===== src/rtl/fetch_pc_queue.sv =====
// Instruction-fetch front end: owns the fetch PC, issues credit-limited requests
// to an in-order variable-latency memory and buffers responses with their PCs.
module fetch_pc_queue #(
  parameter logic [31:0] RESET_PC  = 32'h0000_0000,
  parameter int unsigned QDEPTH    = 2,
  parameter logic [31:0] NOP_INSTR = 32'h0000_0013
) (
  input  logic        clk_i,
  input  logic        reset_i,
  input  logic        pc_select_i,
  input  logic [31:0] pc_branch_i,
  input  logic        stall_i,
  output logic        imem_req_o,
  output logic [31:0] imem_addr_o,
  input  logic        imem_ready_i,
  input  logic        imem_rvalid_i,
  input  logic [31:0] imem_rdata_i,
  output logic        instr_valid_o,
  output logic [31:0] instruction_o,
  output logic [31:0] pc_o,
  output logic [31:0] pc_src_o
);

  localparam int unsigned PW = $clog2(QDEPTH);
  localparam int unsigned CW = PW + 1;
  localparam logic [CW:0] LIMIT = QDEPTH[CW:0];

  logic [31:0]   fetch_pc_q, fetch_pc_d;
  logic [31:0]   resp_pc_q, resp_pc_d;
  logic [31:0]   q_instr_q [QDEPTH];
  logic [31:0]   q_pc_q    [QDEPTH];
  logic [PW-1:0] wr_ptr_q, rd_ptr_q;
  logic [CW-1:0] count_q, count_d;
  logic [CW-1:0] outst_q, outst_d;
  logic [CW-1:0] drop_q, drop_d;

  logic [31:0] target;
  logic        empty, pop, push, drop, transfer;
  logic [CW:0] used;

  always_comb begin
    target   = {pc_branch_i[31:2], 2'b00};
    empty    = (count_q == '0);
    pop      = !empty && !stall_i && !pc_select_i;
    drop     = imem_rvalid_i && (drop_q != '0);
    push     = imem_rvalid_i && !drop && !pc_select_i;
    // A slot freed by this cycle's pop is already usable, which keeps a
    // 1-cycle memory streaming at one instruction per cycle.
    used     = {1'b0, outst_q} + {1'b0, count_q} - (CW+1)'(pop);
    imem_req_o  = !reset_i && !pc_select_i && (used < LIMIT);
    imem_addr_o = fetch_pc_q;
    transfer = imem_req_o && imem_ready_i;

    outst_d = outst_q + CW'(transfer) - CW'(imem_rvalid_i);

    drop_d = drop_q;
    if (pc_select_i)
      drop_d = outst_q - CW'(imem_rvalid_i);
    else if (drop)
      drop_d = drop_q - CW'(1);

    fetch_pc_d = fetch_pc_q;
    if (pc_select_i)
      fetch_pc_d = target;
    else if (transfer)
      fetch_pc_d = fetch_pc_q + 32'd4;

    resp_pc_d = resp_pc_q;
    if (pc_select_i)
      resp_pc_d = target;
    else if (push)
      resp_pc_d = resp_pc_q + 32'd4;

    count_d = count_q;
    if (pc_select_i)
      count_d = '0;
    else
      count_d = count_q + CW'(push) - CW'(pop);
  end

  always_ff @(posedge clk_i or posedge reset_i) begin
    if (reset_i) begin
      fetch_pc_q <= RESET_PC;
      resp_pc_q  <= RESET_PC;
      wr_ptr_q   <= '0;
      rd_ptr_q   <= '0;
      count_q    <= '0;
      outst_q    <= '0;
      drop_q     <= '0;
    end else begin
      fetch_pc_q <= fetch_pc_d;
      resp_pc_q  <= resp_pc_d;
      count_q    <= count_d;
      outst_q    <= outst_d;
      drop_q     <= drop_d;
      if (pc_select_i) begin
        wr_ptr_q <= '0;
        rd_ptr_q <= '0;
      end else begin
        if (push) wr_ptr_q <= wr_ptr_q + PW'(1);
        if (pop)  rd_ptr_q <= rd_ptr_q + PW'(1);
      end
    end
  end

  always_ff @(posedge clk_i) begin
    if (push) begin
      q_instr_q[wr_ptr_q] <= imem_rdata_i;
      q_pc_q[wr_ptr_q]    <= resp_pc_q;
    end
  end

  always_comb begin
    instr_valid_o = !empty;
    instruction_o = empty ? NOP_INSTR : q_instr_q[rd_ptr_q];
    pc_o          = empty ? resp_pc_q : q_pc_q[rd_ptr_q];
    pc_src_o      = pc_o + 32'd4;
  end

endmodule


===== config.mk =====
export PLATFORM = asap7
export DESIGN_NAME = fetch_pc_queue
export DESIGN_NICKNAME = d
export VERILOG_FILES = /design/src/rtl/fetch_pc_queue.sv
export SDC_FILE = /design/constraint.sdc
export NUM_CORES = 1
export LEC_CHECK = 0
export BUFFER_PORTS_ARGS = -buffer_cell BUFx2_ASAP7_75t_R
export CORE_MARGIN = 1
export CORE_UTILIZATION = 30
export CORNER = TC
export CTS_CLUSTER_SIZE = 14
export DETAILED_ROUTE_END_ITERATION = 10
export GPL_TIMING_DRIVEN = 0
export PLACE_DENSITY = 0.56
export SYNTH_ARGS = -nofsm -noshare
export SYNTH_HDL_FRONTEND = slang
export SYNTH_SLANG_ARGS = --single-unit

===== constraint.sdc =====
# times in ps, capacitances in fF
create_clock -name clk_i -period 890 [get_ports clk_i]
set_clock_uncertainty 5 [all_clocks]
set_input_delay 267 -clock clk_i [delete_from_list [all_inputs] [get_ports clk_i]]
set_output_delay 267 -clock clk_i [all_outputs]
set_load 2 [all_outputs]

==> results of run 1 <==
[flip-flops by register name, summed over array words and instances (netlist names)]
register	flops
resp_pc_q	30
count_q	2
wr_ptr_q	1
imem_addr_o	30
q_pc_q	60
outst_q	2
drop_q	2
rd_ptr_q	1
q_instr_q	64
[Yosys cell counts, types with 36 or more instances]
| master | instances |
|---|---|
| AND2x2 | 59 |
| AND3x1 | 98 |
| AO21x1 | 152 |
| AOI21x1 | 56 |
| BUFx2 | 95 |
| DFFASRHQNx1 | 68 |
| DFFHQNx1 | 124 |
| INVx1 | 102 |
| NAND2x1 | 61 |
| NOR2x1 | 53 |
| OA211x2 | 36 |
| OA21x2 | 41 |
| OR3x1 | 47 |
[worst min-delay path by stage]
stage | startpoint | end
5_1_grt | q_pc_q[0][28] | q_pc_q[0][28]
4_1_cts | q_pc_q[0][13] | q_pc_q[0][13]
3_5_place_dp | q_pc_q[0][13] | q_pc_q[0][13]
3_3_place_gp | q_pc_q[0][28] | q_pc_q[0][28]
2_1_floorplan | q_pc_q[0][6] | q_pc_q[0][6]
6_report | q_pc_q[0][22] | q_pc_q[0][22]
[power groups by stage]
stage | clock network (mW) | registers (mW) | logic (mW)
after detailed placement | 0 | 0.469 | 0.389
after global placement | 0 | 0.468 | 0.385
after floorplan | 0 | 0.461 | 0.304
after global routing | 0.275 | 0.467 | 0.408
after CTS | 0.268 | 0.462 | 0.390
final | 0.265 | 0.462 | 0.386
[logic make-up after synthesis]
kind of cell	count (synthesis)	share of synthesized area
AOI/OAI and AO/OA	357	0.245
xor gates and xnor gates	45	0.0475
buffers and inverters	203	0.0785
DFF	192	0.404
other	2	0.000570
and+or+nand+nor	385	0.225
[layout by cell type, fill, tap and decap left out, drive strengths merged, types with 18 or more instances in the layout]
master     Yosys  layout
NOR2          53      53
OR2           33      33
TIEHI          1      68
DFFASRHQN     68      68
OR3           47      47
AO32          18      18
OA211         36      36
AO21         152     152
OAI21         18      18
AOI21         56      56
AND2          60      60
AO221         28      28
OA21          41      41
INV          104     112
DFFHQN       124     124
XNOR2         31      31
BUF           99     315
NAND2         61      61
AND3          98      98
[routing by layer]
layer | track usage | wire, um | vias to the layer above | part of all wire
M1 | - | - | 4552 | -
M6 | 0 | 0 | 0 | 0
M4 | 0.0268 | 398 | 95 | 0.095
M2 | 0.196 | 1730 | 6679 | 0.41
M3 | 0.161 | 1970 | 692 | 0.47
M5 | 0.0159 | 93 | 0 | 0.022
M7 | 0 | 0 | - | 0
[final cells by class]
cell class	instances	area (um^2)
clock buffer	24	6.59
fill	2465	323
multi-input combinational	787	79.3
sequential	192	61.9
tap	166	4.84
timing repair buffer	192	14.6
buffer	99	7.45
clock inverter	8	0.583
inverter	104	4.61
tie	74	3.24
==> summary.txt, run 1 <==
Floorplan
  • Starting Density: 0.303
  • Site row count: 83
  • Die X: 24.6 um
  • Die area: 606 um^2
  • Placeable Area: 506 um^2
  • Num ports: 200
  • Die Span Y: 24.6 um

Critical path
  • Critical path's largest stage delay: 81 ps
  • Worst path buffer plus inverter count: 4
  • Critical Path AT: 531 ps
  • CP endpoint kind: output pin
  • Stages on worst setup path: 10
  • Worst Setup Start Kind: register
  • Setup crit start: rd_ptr_q
  • Crit-path leading delay family: simple AND/OR/NAND/NOR gates
  • Critical path required time: 618 ps
  • Worst Reg2Reg Path Length in Cells: 7
  • Crit Path Max Fanout: 10
  • Worst path slowest cell: DFFASRHQNx1
  • Worst Setup EP: pc_src_o[21]
  • R2r startpoint: resp_pc_q[7]
  • Reg2Reg Setup Slack: 481 ps
  • Worst path cell trace: INVx2, BUFx3, AO221x1, AO22x1, OR4x2, OR4x1, BUFx6f, OR3x1, XNOR2x1, BUFx2
  • Reg-to-Reg End: resp_pc_q[26]
  • Setup Crit Path Kind: reg -> out

Global route
  • Overflow after GRT: 0
  • Largest net degree at the start of global routing: 20
  • First-pass GRT wire length: 6250 um
  • Total track usage: 0.0818
  • Vias in the first global route: 10.9k

Clock network
  • Clock buffer count from CTS: 17
  • Later-pin clock latency in the skew report: 83 ps
  • Root Driver: BUFx8
  • H-Tree Depth: 4
  • CTS sink cnt: 192
  • Worst-path clk slew: 15 ps
  • Clock Path Buffers: 2
  • Hold_buf cts: 0
  • Post-CTS setup buffers: 0
  • CTS resizes: 0
  • CTS tree: done

Detailed routing
  • Detailed-route via count: 12.0k
  • Vias per inst: 7.30
  • Antenna Violating Nets Remaining: 0
  • Drt first-iter violations: 339
  • Drt wl/cell: 2.55 um
  • DRC viols: 0
  • Drt pass-1 iters: 4
  • Routed WL: 4190 um

Timing
  • Max frequency: 1250 MHz
  • Endpoints failing hold: 0
  • Period utilization: 0.902
  • RSZ-0062 raised after global routing: no
  • Fin. max-slew vios: 0
  • # setup viols final: 0
  • Rel. slew slack: 0.737
  • Worst slew pin tran: 84.1 ps
  • Min Tclk post-route: 803 ps
  • Final setup margin: 87.4 ps
  • Worst hold slack: 46.3 ps
  • Setup TNS: 0 ps

Placement
  • IO Port Bufs: 189
  • Pre-CTS WS: 158 ps
  • Cell Area, Placed: 176 um^2
  • Placed instance count: 1614
  • Post-DP HPWL: 3220 um
  • RePlAce Congestion: 0.570

Min path
  • Hold depth: 1
  • Hold Path Class: reg -> reg

Pwr
  • Power density over the cells: 6080 nW/um^2
  • Reg power frac: 0.415
  • Switch share: 0.324
  • Peak supply drop: 1.99 mV
  • Internal power: 0.752 mW
  • Lkg Pwr: 149 nW
  • Combinational Power Share: 0.347
  • P_sw: 0.361 mW
  • Clk pwr share: 0.238
  • Total power: 1.11 mW

Logic synthesis
  • Post-synth cell types: 35
  • Synth Flop Type: DFFHQNx1
  • Post-Syn Instances: 1184
  • Top cells by area, synth: DFFHQNx1 24%, DFFASRHQNx1 17%, AO21x1 8.7%, AND3x1 5.6%, BUFx2 4.5%
  • Synth warn: 1
  • Seq/Total Area, Yosys: 0.404
  • Yosys top cell area share: 0.236
  • Synth Cell Area: 153 um^2
  • Ys async rst share: 0.354
  • Flops & latches, synth: 192
  • Post-synth top area cell: DFFHQNx1
  • Synthesized area per cell: 0.130 um^2

Cells and area
  • Post-layout util: 0.362
  • Non-Filler Instances: 1646
  • NumNets Final: 1537
  • Layout area overhead: 19.4%
  • Antenna Cells: 0
  • Share of layout cells above drive strength 1: 0.363
  • Final instance area: 183 um^2

Run
  • Max_cap viols: 0

Status
  • Run status: finished clean
(Power assumes the default switching activity.)
==> run 2, diff against run 1 <==
- CTS_BUF_LIST: default -> BUFx4_ASAP7_75t_R BUFx8_ASAP7_75t_R
==> run 2 against run 1 <==
Critical endpoint is now pc_src_o[30]. Highest routed layer unchanged. Via count about the same. Routed wire length about the same. Combinational power barely moved.
==> summary.txt, run 2 (synthesis results as in run 1) <==
Status
  • Run status: finished clean

Placement
  • RePlAce Congestion: 0.570 (unchanged)
  • Placed instance count: 1614 (unchanged)
  • IO Port Bufs: 189 (unchanged)
  • Cell Area, Placed: 176 um^2 (unchanged)
  • Post-DP HPWL: 3220 um (unchanged)

Global route
  • First-pass GRT wire length: 6240 um (-0.19%)
  • Overflow after GRT: 0 (unchanged)
  • Largest net degree at the start of global routing: 20 (unchanged)
  • Vias in the first global route: 10.9k (+0.12%)
  • Total track usage: 0.0816 (-0.000214)

Cells and area
  • Share of layout cells above drive strength 1: 0.363 (unchanged)
  • Layout area overhead: 17.5%
  • # fillers: 2466 (+0.041%)
  • Non-Filler Instances: 1646 (unchanged)
  • Commonest non-fill, non-tap cell in the layout: BUFx2
  • Commonest non-fill, non-tap cells in the layout: 284 x BUFx2, 152 x AO21x1, 124 x DFFHQNx1
  • Largest register FFs: 64 (unchanged)
  • Most flops, register: q_instr_q
  • Antenna Cells: 0 (unchanged)
  • Register Area: 61.9 um^2 (unchanged)
  • Largest registers: q_instr_q: 64 flops, q_pc_q: 60 flops
  • Final instance area: 180 um^2 (-1.6%)
  • Multi-input logic area: 79.3 um^2 (unchanged)
  • NumNets Final: 1537 (unchanged)

Min path
  • Hold depth: 1 (unchanged)
  • Hold Path Class: reg -> reg

Critical path
  • Critical path required time: 618 ps (about the same)
  • Critical Path AT: 519 ps (-12 ps)
  • Worst Reg2Reg Path Length in Cells: 7 (unchanged)
  • Critical path's largest stage delay: 82 ps (+2 ps)
  • Crit-path leading delay family: simple AND/OR/NAND/NOR gates
  • Worst path buffer plus inverter count: 4 (unchanged)
  • Worst path cell trace: INVx2, BUFx3, AO221x1, AO22x1, OR4x2, OR4x1, BUFx6f, OR4x1, XNOR2x1, BUFx2
  • Stages on worst setup path: 10 (unchanged)
  • Crit Path Max Fanout: 10 (unchanged)
  • Setup Crit Path Kind: reg -> out
  • Worst Setup Start Kind: register
  • CP endpoint kind: output pin
  • Worst path slowest cell: DFFASRHQNx1
  • Most used cell along the critical path: OR4x1

Timing
  • Setup TNS: 0 ps (unchanged)
  • Max frequency: 1260 MHz (+1.5%)
  • Endpoints failing hold: 0 (unchanged)
  • Rel. slew slack: 0.752 (+0.0149)
  • Worst slew pin tran: 79.4 ps (-4.78 ps)
  • # setup viols final: 0 (unchanged)
  • Fin. max-slew vios: 0 (unchanged)
  • RSZ-0062 raised after global routing: no
  • Min Tclk post-route: 791 ps (-11.5 ps)
  • Period utilization: 0.889 (-0.0130)

Detailed routing
  • Drt first-iter violations: 345 (+1.8%)
  • Antenna Violating Nets Remaining: 0 (unchanged)
  • Detailed-route via count: 12.0k (-0.042%)
  • Vias per inst: 7.30 (about the same)
  • Routed WL: 4190 um (about the same)
  • Drt pass-1 iters: 4 (unchanged)
  • DRC viols: 0 (unchanged)
  • Drt wl/cell: 2.55 um (about the same)

Clock network
  • CTS resizes: 0 (unchanged)
  • CTS sink cnt: 192 (unchanged)
  • Later-pin clock latency in the skew report: 68 ps (-15 ps)
  • H-Tree Depth: 4 (unchanged)
  • Worst-path clk slew: 20 ps (+6 ps)
  • Hold_buf cts: 0 (unchanged)
  • Clock Path Buffers: 2 (unchanged)
  • Root Driver: BUFx8
  • Post-CTS setup buffers: 0 (unchanged)
  • CTS tree: done
  • Clock buffer count from CTS: 17 (unchanged)

Floorplan
  • Die area: 606 um^2 (unchanged)
  • Die Span Y: 24.6 um (unchanged)
  • Placeable Area: 506 um^2 (unchanged)
  • Site row count: 83 (unchanged)
  • Num ports: 200 (unchanged)
  • Die X: 24.6 um (unchanged)
  • Starting Density: 0.303 (unchanged)

Pwr
  • Power density over the cells: 5640 nW/um^2 (-7.2%)
  • Lkg Pwr: 144 nW (-3.7%)
  • Peak supply drop: 1.46 mV (-27%)
  • Total power: 1.02 mW (-8.7%)

Run
  • Max_cap viols: 0 (unchanged)
## run 2: worst paths after layout
| check | endpoint | from | slack, ps |
|---|---|---|---|
| max in group asynchronous | resp_pc_q[4] | reset_i | 549 |
| setup / recovery | pc_src_o[30] | rd_ptr_q | 99 |
| setup reg to reg | resp_pc_q[26] | resp_pc_q[7] | 481 |
| hold / removal | q_pc_q[0][22] | q_pc_q[0][22] | 46 |
| hold reg to reg | q_pc_q[0][22] | q_pc_q[0][22] | 46 |
| min in group asynchronous | imem_addr_o[23] | reset_i | 208 |
## run 2: routing by layer
metal / vias up / part of all wire / routed length, um / track usage
M6: 0 / 0 / 0 / 0
M4: 94 / 0.093 / 390 / 0.0273
M5: 0 / 0.022 / 91 / 0.0153
M2: 6686 / 0.42 / 1740 / 0.195
M7: - / 0 / 0 / 0
M3: 681 / 0.47 / 1970 / 0.161
M1: 4552 / - / - / -
## run 2: worst register-to-register path, delay by kind of cell, from the launching register on
family / cells / stage delay (ps)
AND/OR/NAND/NOR: 4 / 206
AO/OA/AOI/OAI: 1 / 18
buffers and inverters: 1 / 39
XOR/XNOR: 1 / 36
flip-flops: 1 / 87
## run 2: area by class of cell
| class | instances | share of cell area |
|---|---|---|
| inverter | 104 | 0.0256 |
| tie | 74 | 0.0180 |
| timing repair buffer | 192 | 0.0809 |
| sequential | 192 | 0.344 |
| buffer | 99 | 0.0414 |
| tap | 166 | 0.0269 |
| clock inverter | 12 | 0.00469 |
| multi-input combinational | 787 | 0.440 |
| clock buffer | 20 | 0.0186 |
## run 2: power breakdown
group | internal, mW | total, mW | switching, mW
Sequential | 0.393 | 0.459 | 0.0660
Clock | 0.0773 | 0.170 | 0.0931
Combinational | 0.198 | 0.386 | 0.188
Total | 0.668 | 1.02 | 0.348
## run 2: metrics by stage
step | util | setup slack [ps] | hold WS (ps)
floorplan | - | 48.6 | 45.2
global placement | 0.346 | -72.2 | 46.4
detailed placement | 0.348 | 158 | 46.8
CTS | 0.356 | 90.1 | 46.8
global route | 0.356 | 76.6 | 48.1
finish | 0.356 | 98.9 | 46.2
==> run 3, diff against run 2 <==
- CORE_ASPECT_RATIO: default -> 1.1
==> run 3 against run 2 <==
Core utilization rose by 0.058 points. Design area barely moved. Sequential share of layout area barely moved. Global-route usage rose by 0.11 points. Non-clock buffer count fell by 1. Critical path type unchanged.
==> summary.txt, run 3 (synthesis results as in run 1) <==
Critical path
  • Worst path cell trace: BUFx2, AND2x2, AO21x1, AO21x1, OR4x2, OR4x1, BUFx6f, OR4x1, XNOR2x1, BUFx2
  • Critical path's largest stage delay: 85 ps (+2 ps)
  • Worst path slowest cell: DFFASRHQNx1
  • Crit Path Max Fanout: 10 (unchanged)
  • Critical path required time: 618 ps (about the same)
  • Worst path buffer plus inverter count: 3 (-1)
  • CP endpoint kind: output pin
  • Critical Path AT: 526 ps (+7 ps)
  • Worst Setup Start Kind: register
  • Setup Crit Path Kind: reg -> out
  • Crit-path leading delay family: simple AND/OR/NAND/NOR gates

Timing
  • Fin. max-slew vios: 0 (unchanged)
  • Max frequency: 1250 MHz (-0.85%)
  • Endpoints failing hold: 0 (unchanged)
  • Final setup margin: 92.1 ps (-6.78 ps)
  • Min Tclk post-route: 798 ps (+6.78 ps)
  • Worst slew pin tran: 91.4 ps (+12.0 ps)
  • RSZ-0062 raised after global routing: no
  • Rel. slew slack: 0.715 (-0.0375)
  • Period utilization: 0.896 (+0.00762)
  • Worst hold slack: 46.3 ps (+0.0959 ps)
  • # setup viols final: 0 (unchanged)

Placement
  • RePlAce Congestion: 0.562 (-1.5%)
  • Placed instance count: 1621 (+0.43%)
  • Post-DP HPWL: 3220 um (about the same)
  • IO Port Bufs: 189 (unchanged)
  • Cell Area, Placed: 176 um^2 (about the same)
  • Pre-CTS WS: 119 ps (-39.5 ps)

Global route
  • First-pass GRT wire length: 6240 um (+0.11%)
  • Overflow after GRT: 0 (unchanged)
  • Vias in the first global route: 10.7k (-2.0%)
  • M4 Use GR: 0.0254 (-0.00182)
  • Total track usage: 0.0828 (+0.00113)
  • Most crowded layer after global routing: M2
  • M2 Use GR: 0.195 (about the same)
  • Largest net degree at the start of global routing: 29 (+45%)
  • M3 track demand over resource: 0.162 (+0.00140)

Detailed routing
  • Drt first-iter violations: 273 (-21%)
  • Routed WL: 4230 um (+0.74%)
  • Drt wl/cell: 2.56 um (+0.43%)
  • Detailed-route via count: 12.0k (+0.24%)
  • DRT M2 WL: 1730 um (-0.92%)
  • Antenna Violating Nets Remaining: 0 (unchanged)
  • Vias per inst: 7.29 (about the same)
  • Drt pass-1 iters: 4 (unchanged)
  • M4 wire len: 384 um (-1.5%)
  • M3 Wirelength: 2010 um (+2.1%)
  • DRC viols: 0 (unchanged)

Clock network
  • Root Driver: BUFx8
  • CTS tree: done
  • H-Tree Depth: 4 (unchanged)
  • Hold_buf cts: 0 (unchanged)
  • Clock buffer count from CTS: 17 (unchanged)
  • CTS sink cnt: 192 (unchanged)
  • Post-CTS setup buffers: 0 (unchanged)
  • Later-pin clock latency in the skew report: 69 ps (about the same)
  • Worst-path clk slew: 18 ps (-2 ps)
  • Clock Path Buffers: 2 (unchanged)
  • CTS resizes: 0 (unchanged)

Cells and area
  • Commonest non-fill, non-tap cell in the layout: BUFx2
  • Share of layout cells above drive strength 1: 0.361 (-0.00197)
  • Final instance area: 180 um^2 (about the same)
  • Non-Filler Instances: 1651 (+0.30%)
  • Layout area overhead: 17.4% (about the same)
  • Antenna Cells: 0 (unchanged)
  • Commonest non-fill, non-tap cells in the layout: 284 x BUFx2, 152 x AO21x1, 124 x DFFHQNx1
  • Most flops, register: q_instr_q
  • Largest register FFs: 64 (unchanged)
  • NumNets Final: 1536 (-0.065%)
  • Largest registers: q_instr_q: 64 flops, q_pc_q: 60 flops
  • Post-layout util: 0.357 (+0.000584)

Pwr
  • Lkg Pwr: 143 nW (-0.26%)
  • Power density over the cells: 5630 nW/um^2 (about the same)
  • Peak supply drop: 2.39 mV (+64%)

Status
  • Run status: finished clean

Floorplan
  • Die X: 23.6 um (-4.3%)
  • Placeable Area: 505 um^2 (-0.20%)
  • Num ports: 200 (unchanged)
  • Die area: 606 um^2 (about the same)
  • Die Span Y: 25.7 um (+4.5%)
  • Site row count: 87 (+4.8%)
  • Starting Density: 0.304 (+0.000596)

Run
  • Max_cap viols: 0 (unchanged)

Min path
  • Hold Path Class: reg -> reg
run 3: cell count changes in the layout (fill, tap and decap cells not counted):
cell,delta
BUFx16f,+2
INVx2,-1
BUFx4,+1
INVx1,+1
BUFx12f,-3
INVx4,-1
INVx3,-2
run 3: routing by layer:
layer / vias to the layer above / part of all wire
M1: 4550 / -
M2: 6671 / 0.41
M3: 723 / 0.48
M4: 98 / 0.091
M5: 0 / 0.024
M6: 0 / 0
M7: - / 0
run 3: final timing paths:
check / endpoint / depth (start not counted) / slack [ps] / start
max in group asynchronous: resp_pc_q[2] / 4 / 563 / reset_i
setup reg to reg: resp_pc_q[26] / 7 / 484 / resp_pc_q[7]
hold reg to reg: q_pc_q[0][21] / 1 / 46 / q_pc_q[0][21]
setup / recovery: pc_src_o[30] / 10 / 92 / rd_ptr_q
hold / removal: q_pc_q[0][21] / 1 / 46 / q_pc_q[0][21]
min in group asynchronous: imem_addr_o[29] / 2 / 209 / reset_i
run 3: metrics by stage:
stage	setup TNS (ps)	total power, mW
2_1_floorplan	0	0.765
4_1_cts	0	1.02
5_1_grt	0	1.05
3_3_place_gp	-75.6	0.854
3_5_place_dp	0	0.857
6_report	0	1.01
run 3: final cells by class:
| cell class | count | area [um^2] |
|---|---|---|
| Multi-Input combinational cell | 787 | 79.3 |
| Buffer | 99 | 7.45 |
| Tie cell | 74 | 3.24 |
| Sequential cell | 192 | 61.9 |
| Clock buffer | 21 | 3.46 |
| Inverter | 104 | 4.61 |
| Clock inverter | 9 | 0.598 |
| Timing Repair Buffer | 191 | 14.4 |
| Fill cell | 2529 | 325 |
| Tap cell | 174 | 5.07 |
run 3: worst register-to-register path, stage by stage, from the launching register on:
cell	delay [ps]
DFFASRHQNx1	86
OR5x1	69
OR4x1	56
OR3x1	42
BUFx2	38
OR3x1	39
XOR2x2	36
AO21x1	18
run 3: report_power, final:
part | internal [mW] | switching [mW]
Combinational | 0.198 | 0.189
Sequential | 0.394 | 0.0659
Clock | 0.0777 | 0.0903
